[src/rtl/mux_rr_select.sv]
// mux_rr_select: round-robin 4-channel mux select sequencer with bounded bursts and a registered, channel-tagged Z sample
// Ports: clk/rst (sync, active-high), en (arbitration enable), req[3:0] (per-channel requests), z (mux output),
//        s1/s0 (registered mux selects), gnt[3:0] (one-hot grant), valid (grant active),
//        zq/zq_ch/zq_valid (Z sampled one cycle after each grant cycle, tagged with its channel)
module mux_rr_select #(
  parameter int MAX_BURST = 4
) (
  input  logic       clk,
  input  logic       rst,
  input  logic       en,
  input  logic [3:0] req,
  input  logic       z,
  output logic       s1,
  output logic       s0,
  output logic [3:0] gnt,
  output logic       valid,
  output logic       zq,
  output logic [1:0] zq_ch,
  output logic       zq_valid
);
  typedef enum logic {IDLE, GRANT} state_t;
  state_t     state;
  logic [1:0] ptr, ch, base, pick;
  logic [3:0] burst, rot;
  logic [7:0] req2;
  logic       rel, go;
  assign ch   = {s1, s0};
  assign rel  = state == GRANT && (!req[ch] || burst == 4'(MAX_BURST) || !en);
  // a releasing channel hands priority to its neighbour in the same edge
  assign base = rel ? ch + 2'd1 : ptr;
  assign req2 = {req, req};
  assign rot  = req2[base +: 4];
  assign pick = base + (rot[0] ? 2'd0 : rot[1] ? 2'd1 : rot[2] ? 2'd2 : 2'd3);
  assign go   = en && |req && (state == IDLE || rel);
  always_ff @(posedge clk) begin
    if (rst) begin
      state    <= IDLE;
      ptr      <= '0;
      burst    <= '0;
      s1       <= 1'b0;
      s0       <= 1'b0;
      gnt      <= '0;
      valid    <= 1'b0;
      zq       <= 1'b0;
      zq_ch    <= '0;
      zq_valid <= 1'b0;
    end else begin
      zq_valid <= valid;
      if (valid) begin
        zq    <= z;
        zq_ch <= ch;
      end
      if (rel) ptr <= base;
      if (go) begin
        state    <= GRANT;
        {s1, s0} <= pick;
        gnt      <= 4'b1 << pick;
        valid    <= 1'b1;
        burst    <= 4'd1;
      end else if (state == GRANT && !rel) begin
        burst <= burst + 4'd1;
      end else begin
        state <= IDLE;
        gnt   <= '0;
        valid <= 1'b0;
      end
    end
  end
endmodule

[config.mk]
export PLATFORM = ihp-sg13g2
export DESIGN_NAME = mux_rr_select
export DESIGN_NICKNAME = d
export VERILOG_FILES = /design/src/rtl/mux_rr_select.sv
export SDC_FILE = /design/constraint.sdc
export NUM_CORES = 1
export LEC_CHECK = 0
export BUFFER_PORTS_ARGS = -buffer_cell sg13g2_buf_2
export CORE_UTILIZATION = 50
export CTS_CLUSTER_DIAMETER = 120
export CTS_CLUSTER_SIZE = 6
export DETAILED_ROUTE_END_ITERATION = 12
export PLACE_DENSITY_LB_ADDON = 0.08
export SETUP_SLACK_MARGIN = 0.15
export SLEW_MARGIN = 20
export SYNTH_ARGS = -nofsm -noshare
export SYNTH_HDL_FRONTEND = slang
export SYNTH_SLANG_ARGS = --single-unit
export TNS_END_PERCENT = 50
[constraint.sdc]
create_clock -name clk -period 2.18 [get_ports clk]
set_clock_uncertainty 0.2 [all_clocks]
set_input_delay 0.109 -clock clk [delete_from_list [all_inputs] [get_ports clk]]
set_output_delay 0.109 -clock clk [all_outputs]
set_load 0.1 [all_outputs]
==> results.txt, run 1 <==
Status: finished, final reports clean
DRT Pass-1 Iters: 4
Overflow after GRT: 0
Ant diodes: 0
Fillers: 251
Core Region: 0.00426 mm^2
Fmax: 523 MHz
WP depth: 10
Pins over their fanout limit: 0
Leakage power: 0.115 uW
RR Startpoint: burst[2]
Horiz. Die Dim: 102 um
Clock buffer depth: 2
Die Ht: 102 um
Register area: 833 um^2
Die footprint: 0.0104 mm^2
Dpl hpwl: 3060 um
H-tree depth: 2
Worst Setup EP: gnt[0]
CP endpoint kind: flip-flop
Clk slew on worst S/H paths: 0.06 ns
CP cell instances: dlygate4sd3_1 -> buf_2 -> inv_1 -> a21o_2 -> a221oi_1 -> buf_1 -> mux2_1 -> nand4_1 -> nor4_1 -> mux2_1
Pin count of the biggest net entering global routing: 9
CP Max Fanout: 7
Delay-heaviest family, CP: buffers and inverters
Max-cap viol count: 0
Num CTS Buffers: 5
Worst path max stage delay: 0.34 ns
Most common cell on crit path: mux2_1
Final worst slack: 0.267 ns
Crit path DAT: 1.80 ns
CP required: 2.07 ns
Post-Syn Instances: 149
#FFs+latches synth: 17
Vias per cell: 5.89
Buffers on Ports: 18
Syn Area/Cell: 15.0 um^2
Power Dens Cells: 297 mW/mm^2
Rel. slew slack: 0.900
Iter 0 DRT Violations: 126
RR Endpoint: gnt[0]
Share of cells above drive strength 1: 0.174
Synth warn: 1
Cell Area, Synth: 0.00223 mm^2
CP Launch Point: en
Vias in the first global route: 1153
I/O pin total: 19
Critical path's slowest cell: dlygate4sd3_1
Worst hold-check path type: in2reg
Placer congestion estimate: 0.469
Post-Place Setup Slack: 0.311 ns
Area of the multi-input gates: 0.00117 mm^2
FF-to-FF path depth: 8
WL final: 4020 um
FF-to-FF setup slack: 0.32 ns
Final hold violation count: 0
Wire per inst: 20.6 um
Fin nets: 202
Synth unique cells: 30
Post-CTS sizing: 0
Initial antenna violation count: 0
CTS tree: done
RSZ-0062 raised after global routing: false
Crit Path Class: in2reg
ANT nets after route: 0
Number of tapcells: 0
Sequential-to-total area share from yosys stat: 0.373
Final setup viols: 0
Worst path buffer plus inverter count: 4
Fin crit period: 1.91 ns
Vias: 1148
Cell Rows: 17
# DRC: 0
Final period utilization: 0.878
Wire length of the first global-routing pass: 6710 um
Area delta synth->final: 13.1%
Clock sink total: 17
Maximum vdd ir drop: 2.36 mV
Crit path launch type: primary input
Clock latency on the worst-skew pair: 0.20 ns
Worst Max-Slew Pin Slew: 0.250 ns
Initial Util: 0.525
CTS root buf: buf_2
Final setup TNS: 0 ns
Slew Limit Fails: 0
Gr usage total: 0.0576
layout by cell type, fill, tap and decap left out, types with 2 or more instances in the layout:
| cell | n |
|---|---|
| a21oi_1 | 13 |
| a221oi_1 | 3 |
| and2_1 | 8 |
| buf_1 | 10 |
| buf_2 | 24 |
| dfrbpq_1 | 17 |
| dlygate4sd3_1 | 3 |
| inv_1 | 9 |
| mux2_1 | 7 |
| mux2_2 | 6 |
| nand2_1 | 18 |
| nand2b_1 | 7 |
| nand3_1 | 6 |
| nand3b_1 | 3 |
| nand4_1 | 2 |
| nor2_1 | 12 |
| nor2b_1 | 6 |
| o21ai_1 | 14 |
| tiehi | 17 |
layer usage:
layer	up-vias	global-route usage	wire, um	part of all wire
Metal1	590	-	-	-
Metal2	523	0.156	2150	0.54
Metal3	35	0.0846	1710	0.42
Metal4	0	0	162	0.040
Metal5	-	0	0	0
synthesized netlist by cell type:
cell	number	area, um^2
a21o_1	1	12.7
a21o_2	1	14.5
a21oi_1	13	118
a221oi_1	3	43.5
and2_1	8	72.6
buf_1	2	14.5
buf_16	1	45.4
buf_4	5	72.6
buf_8	2	47.2
dfrbpq_1	17	833
inv_1	6	32.7
inv_2	1	7.26
mux2_1	7	127
mux2_2	6	120
nand2_1	18	131
nand2b_1	7	63.5
nand2b_2	1	14.5
nand3_1	6	54.4
nand3b_1	3	38.1
nand4_1	2	21.8
nor2_1	12	87.1
nor2_2	1	10.9
nor2b_1	6	54.4
nor4_1	1	10.9
o21ai_1	14	127
or2_1	1	9.07
or4_1	1	14.5
tiehi	1	7.26
xnor2_1	1	14.5
xor2_1	1	14.5
sequential cells by signal, summed over array words and instances (netlist names):
name and cells:
state 1, ptr 2, zq_valid 1, s1 1, gnt 4, zq 1, burst 4, s0 1
zq_ch 2
layout make-up:
cell class / count / area share
clock buffers: 5 / 0.0180
inverters: 7 / 0.0158
multi-input cells: 114 / 0.465
tie cells: 17 / 0.0489
clock inverters: 3 / 0.00647
repair buffers: 32 / 0.116
flip-flops and latches: 17 / 0.330
metrics by stage:
stage	hold slack (ns)	cells	instance area (um^2)	total power, uW	utilization
after global placement	0.0781	183	2410	620	0.565
after CTS	0.0824	194	2520	750	0.591
after detailed placement	0.0768	183	2410	622	0.565
after floorplan	0.0189	165	2350	603	-
after global routing	0.0912	195	2530	780	0.593
final	0.0847	195	2530	751	0.593
where the power goes:
part           total [uW]  switching, uW  internal (uW)
Sequential            449           9.58            439
Combinational         174            107           66.7
Clock                 128           77.9           49.8
worst min-delay path by stage:
stage                 from     end  slack, ns  cells past startpoint
finish              req[2]  gnt[3]       0.08                      4
global route        req[2]  gnt[3]       0.09                      4
CTS                 req[2]  gnt[3]       0.08                      4
detailed placement     rst      s0       0.08                      2
global placement    gnt[3]  gnt[3]       0.08                      2
floorplan                z      zq       0.02                      2
timing repair:
action                                  4_1_cts  5_1_grt
setup buffers                                 0        1
endpoints found under the hold margin         6        0
hold buffers                                  3        0
endpoints found under the setup margin        0        5
cell families (layout without fill, tap and decap cells):
| group | Yosys count | count (layout) | share of synthesized area |
|---|---|---|---|
| AOI/OAI and AO/OA | 32 | 32 | 0.141 |
| xor gates and xnor gates | 2 | 2 | 0.0130 |
| buffers and inverters | 17 | 47 | 0.0983 |
| DFF | 17 | 17 | 0.373 |
| muxes | 13 | 13 | 0.110 |
| other | 1 | 17 | 0.00325 |
| and+or+nand+nor | 67 | 67 | 0.261 |
tightest hold or removal path, delay by kind of cell:
kind | cells | cell delay, ns
AND/OR/NAND/NOR | 2 | 0.16
AO/OA/AOI/OAI | 1 | 0.07
buffers and inverters | 1 | 0.10
Power figures use the tool's default switching activity.
==> inputs of run 2 (changes only) <==
--- a/config.mk
+++ b/config.mk
@@ -10,10 +10,9 @@
 export CTS_CLUSTER_DIAMETER = 120
 export CTS_CLUSTER_SIZE = 6
 export DETAILED_ROUTE_END_ITERATION = 12
-export PLACE_DENSITY_LB_ADDON = 0.08
+export PLACE_DENSITY = 0.79
 export SETUP_SLACK_MARGIN = 0.15
 export SLEW_MARGIN = 20
 export SYNTH_ARGS = -nofsm -noshare
 export SYNTH_HDL_FRONTEND = slang
 export SYNTH_SLANG_ARGS = --single-unit
-export TNS_END_PERCENT = 50
==> constraint.sdc (replaced) <==
create_clock -name clk -period 2.18 [get_ports clk]
set_clock_uncertainty 0.2 [all_clocks]
set_input_delay 0.218 -clock clk [delete_from_list [all_inputs] [get_ports clk]]
set_output_delay 0.218 -clock clk [all_outputs]
set_load 0.1 [all_outputs]
==> results.txt, run 2 (synthesis gave the netlist of run 1 again) <==
Delay-heaviest family, CP: simple AND/OR/NAND/NOR gates
Metal3 WL: 1600 um
Fin nets: 201
Rel. slew slack: 0.908
Pin count of the biggest net entering global routing: 9
Num CTS Buffers: 5
CP cell instances: nor2b_1 -> a21o_2 -> a221oi_1 -> buf_1 -> mux2_1 -> nand4_1 -> nor4_1 -> mux2_1
Gr usage total: 0.0589
RSZ-0062 raised after global routing: false
Sequential share of power: 0.603
Cell Rows: 17
Wire length of the first global-routing pass: 6580 um
Internal power: 554 uW
I/O pin total: 19
Die footprint: 0.0104 mm^2
Net switching power: 192 uW
Initial antenna violation count: 0
Sw frac: 0.257
Pins over their fanout limit: 0
Core Region: 0.00426 mm^2
DRT Pass-1 Iters: 4
Worst path buffer plus inverter count: 1
Gate power share: 0.231
CTS root buf: buf_2
Post-route cell area: 0.00250 mm^2
Clk slew on worst S/H paths: 0.06 ns
# DRC: 0
Vias in the first global route: 1032
CP endpoint kind: flip-flop
Vias: 1133
Clock buffer depth: 2
Hold Crit Start: z
Clock sink total: 17
Wire per inst: 21.0 um
Dpl hpwl: 3160 um
Iter 0 DRT Violations: 157
Post-CTS sizing: 0
Maximum vdd ir drop: 1.83 mV
Dpl cell area: 0.00241 mm^2
Worst path max stage delay: 0.22 ns
Slew Limit Fails: 0
Final setup TNS: 0 ns
Clock latency on the worst-skew pair: 0.20 ns
Area delta synth->final: 11.9%
CP Launch Point: burst[2]
DRT Metal2 WL: 2330 um
Initial Util: 0.525
ANT nets after route: 0
Commonest cells after routing, fill and taps aside: buf_2 (24), nand2_1 (18), dfrbpq_1 (17), tiehi (17), o21ai_1 (14)
H-tree depth: 2
Placer congestion estimate: 0.476
Max-cap viol count: 0
Crit Path Class: reg2reg
CP required: 2.06 ns
Fmax: 547 MHz
Worst Max-Slew Pin Slew: 0.230 ns
Status: finished, final reports clean
Die Ht: 102 um
Vias per cell: 5.84
Horiz. Die Dim: 102 um
CP Max Fanout: 7
Fin crit period: 1.83 ns
Final setup viols: 0
Metal4 WL post-DR: 147 um
Crit path DAT: 1.71 ns
Final period utilization: 0.838
WL final: 4070 um
Worst hold-check path type: in2reg
Overflow after GRT: 0
Hold WS: 0.0371 ns
Number of tapcells: 0
Ant diodes: 0
Most common cell on crit path: mux2_1
Most common cell after layout, fill and taps aside: buf_2
Power Dens Cells: 298 mW/mm^2
RR Startpoint: burst[2]
Crit path launch type: flip-flop
Buffers on Ports: 18
Biggest regs: burst (4), gnt (4)
Share of cells above drive strength 1: 0.175
Critical path's slowest cell: buf_1
Clock share of power: 0.166
Final hold violation count: 0
CTS tree: done
Leakage power: 0.119 uW
run 2: cell type report:
type                    count  area (um^2)
clock buffers               5         45.4
clock inverters             3         16.3
fillers                   245         1760
inverters                   7         39.9
multi-input cells         114         1170
flip-flops and latches     17          833
tie cells                  17          123
repair buffers             31          269
run 2: power by group through the flow:
stage                     registers [uW]  logic (uW)  clock network, uW
after floorplan                      493         110                  0
after global placement               456         162                  0
after detailed placement             457         167                  0
after CTS                            450         169                128
after global routing                 451         186                143
final                                450         172                124
run 2: final timing paths:
kind,end,slack (ns),cells after the start
max reg2reg,gnt[0],0.35,8
min,zq,0.04,3
min reg2reg,gnt[3],0.11,2
max,gnt[0],0.35,8
run 2: metal layers:
layer	up-vias	part of all wire	track usage
Metal4	0	0.036	0
Metal5	-	0	0
Metal3	35	0.39	0.0764
Metal1	589	-	-
Metal2	509	0.57	0.173
run 2: worst reg2reg max path, stage delays in order, from the launching register on:
cell and delay, ns:
dfrbpq_1 0.21, nor2b_1 0.09, a21o_2 0.15, a221oi_1 0.16, buf_1 0.22, mux2_1 0.15
nand4_1 0.22, nor4_1 0.15, mux2_1 0.14
run 2: metrics by stage:
step                      utilization  setup WS [ns]  cells  total power, uW
final                           0.587          0.353    194              746
after global routing            0.587          0.208    194              780
after CTS                       0.585          0.286    193              747
after detailed placement        0.567          0.273    184              623
after global placement          0.567          0.320    184              618
after floorplan                     -          0.150    165              603
run 2: repair_timing:
action,4_1_cts,5_1_grt
hold endpoints to repair,1,0
setup endpoints to repair,0,4
setup buffers,0,1
hold buffers,1,0
==> inputs of run 3 (changes only) <==
--- a/config.mk
+++ b/config.mk
@@ -5,12 +5,14 @@
 export SDC_FILE = /design/constraint.sdc
 export NUM_CORES = 1
 export LEC_CHECK = 0
+export ABC_AREA = 1
 export BUFFER_PORTS_ARGS = -buffer_cell sg13g2_buf_2
-export CORE_UTILIZATION = 50
+export CORE_AREA = 18 18 81 84
 export CTS_CLUSTER_DIAMETER = 120
 export CTS_CLUSTER_SIZE = 6
 export DETAILED_ROUTE_END_ITERATION = 12
-export PLACE_DENSITY = 0.79
+export DIE_AREA = 0 0 99 102
+export PLACE_DENSITY = 0.8
 export SETUP_SLACK_MARGIN = 0.15
 export SLEW_MARGIN = 20
 export SYNTH_ARGS = -nofsm -noshare
==> constraint.sdc (replaced) <==
create_clock -name clk -period 1.6 [get_ports clk]
set_clock_uncertainty 0.2 [all_clocks]
set_input_delay 0.16 -clock clk [delete_from_list [all_inputs] [get_ports clk]]
set_output_delay 0.16 -clock clk [all_outputs]
set_load 0.1 [all_outputs]
==> results.txt, run 3 <==
WL final: 4240 um
Area delta synth->final: 43.4%
Leakage power: 0.100 uW
Hold WS: 0.0319 ns
Final period utilization: 1.16
Vias per cell: 5.18
Fmax: 537 MHz
Failing checks: negative setup slack
Num CTS Buffers: 5
Horiz. Die Dim: 99 um
CP Max Fanout: 5
Maximum vdd ir drop: 2.79 mV
Iter 0 DRT Violations: 147
CP Launch Point: s0
Top-count cell post-synth: nand2_1
CTS tree: done
Share of cells above drive strength 1: 0.295
Buffers on Ports: 18
Synth area leaders: dfrbpq_1 (46%), nand2_1 (9.6%), nand2_2 (9.0%)
Final hold violation count: 0
Gr usage total: 0.0603
Crit Path Class: reg2reg
Fin crit period: 1.86 ns
Fin nets: 231
Power Dens Cells: 426 mW/mm^2
Clock latency on the worst-skew pair: 0.20 ns
Cell Rows: 17
Ant diodes: 0
Die Ht: 102 um
Worst Max-Slew Pin Slew: 0.249 ns
Wire length of the first global-routing pass: 6610 um
Synth cell count leaders: nand2_1 (24), dfrbpq_1 (17), nor2_1 (16), nand2_2 (15), nand3_1 (15)
Worst Setup EP: gnt[0]
Biggest regs: burst (4), gnt (4)
CP required: 1.47 ns
Slew Limit Fails: 0
Final worst slack: -0.261 ns
CP endpoint kind: flip-flop
Dpl hpwl: 3020 um
Pins over their fanout limit: 0
Vias in the first global route: 1119
Layout Utilization: 0.652
Clock buffer depth: 2
Synth warn: 1
RR Startpoint: s0
I/O pin total: 19
Initial Util: 0.454
Core Region: 0.00401 mm^2
Overflow after GRT: 0
Pin count of the biggest net entering global routing: 9
FF-to-FF setup slack: -0.26 ns
Sequential-to-total area share from yosys stat: 0.457
Hold Crit Start: rst
Post-Syn Instances: 135
Commonest cells after routing, fill and taps aside: buf_1 (44), buf_2 (26), nand2_2 (20)
ANT nets after route: 0
DRT Pass-1 Iters: 4
Clk slew on worst S/H paths: 0.07 ns
CTS root buf: buf_2
FF-to-FF path depth: 18
H-tree depth: 2
RSZ-0062 raised after global routing: true
Synth unique cells: 18
Worst hold-check path type: in2reg
Placer congestion estimate: 0.475
Crit path DAT: 1.73 ns
Most common cell after layout, fill and taps aside: buf_1
#FFs+latches synth: 17
Status: finished, violations left
Number of tapcells: 0
Die footprint: 0.0101 mm^2
Clock sink total: 17
Wire per inst: 18.9 um
Crit path launch type: flip-flop
Main synth FF type: dfrbpq_1
Rel. slew slack: 0.901
Max-cap viol count: 0
Syn Area/Cell: 13.5 um^2
Final setup viols: 9
# DRC: 0
Cell Area, Synth: 0.00182 mm^2
RR Endpoint: gnt[0]
Initial antenna violation count: 0
Synth top area share: 0.457
Largest area contributor in the netlist: dfrbpq_1
Vias: 1160
==> run 3: cell count changes after synthesis, moves of 6 or more <==
cell      previous run  this run
nand2b_1             7         0
nand2_2              0        15
and2_1               8         1
nand2_1             18        24
inv_1                6        14
nand3_1              6        15
mux2_1               7         0
o21ai_1             14         8
mux2_2               6         0
==> run 3: critical path, cell delays in order, from the launching register on <==
cell      delay [ns]
dfrbpq_2        0.24
inv_4           0.04
nand2_2         0.04
nand3_1         0.04
nand3_1         0.16
nand2_2         0.10
buf_1           0.09
nand2_1         0.06
nand2_2         0.06
nand2_1         0.06
nand2_1         0.08
nand2_1         0.09
nand2_2         0.05
nand2_2         0.09
nand2_2         0.04
nand2_2         0.07
nor2b_2         0.09
nand2_2         0.07
a21oi_2         0.06
==> run 3: layout make-up <==
type / count / area, um^2
Clock buffer: 5 / 45.4
Clock inverter: 3 / 16.3
Fill cell: 211 / 1400
Inverter: 16 / 94.3
Multi-Input combinational cell: 99 / 953
Sequential cell: 17 / 838
Tie cell: 17 / 123
Timing Repair Buffer: 67 / 543
==> run 3: per-layer routing <==
layer   global-route usage  vias up  wire length, um
Metal5                   0        -                0
Metal4             0.00470        0              392
Metal3              0.0818       55             1600
Metal2               0.164      504             2250
Metal1                   -      601                -
==> run 3: metrics by stage <==
stage / instance area, um^2 / TNS, ns / std cells / worst slack, ns / power, uW
final: 2610 / -1.70 / 224 / -0.261 / 1110
after global routing: 2610 / -2.94 / 224 / -0.398 / 1160
after CTS: 2500 / -1.06 / 214 / -0.202 / 1090
after detailed placement: 2310 / -1.17 / 196 / -0.231 / 903
after global placement: 2310 / -0.552 / 196 / -0.119 / 893
after floorplan: 1950 / -0.909 / 151 / -0.185 / 826
==> run 3: logic make-up (layout without fill, tap and decap cells) <==
logic type,after synthesis,after routing,share of synthesized area
and+or+nand+nor,78,78,0.366
other,1,17,0.00398
buffers and inverters,18,91,0.0598
DFF,17,17,0.457
AOI/OAI and AO/OA,20,20,0.106
xor gates and xnor gates,1,1,0.00797
==> run 3: timing repair <==
item / in CTS / in global routing
hold buffers: 2 / 0
endpoints found under the hold margin: 5 / 0
pin swaps: 8 / 12
gates resized for setup: 8 / 10
setup endpoints to repair: 8 / 9
setup buffers: 8 / 10
==> run 3: where the power goes <==
group | internal (uW) | switching [uW]
sequential | 606 | 12.8
clock | 67.9 | 108
combinational | 102 | 216
total | 776 | 337
==> run 3: worst min-delay path by stage <==
stage / to / slack (ns) / cells past startpoint
3_5_place_dp: gnt[0] / 0.10 / 2
3_3_place_gp: gnt[1] / 0.09 / 2
2_1_floorplan: zq / 0.06 / 2
6_report: gnt[2] / 0.03 / 3
5_1_grt: gnt[2] / 0.03 / 3
4_1_cts: gnt[2] / 0.03 / 3
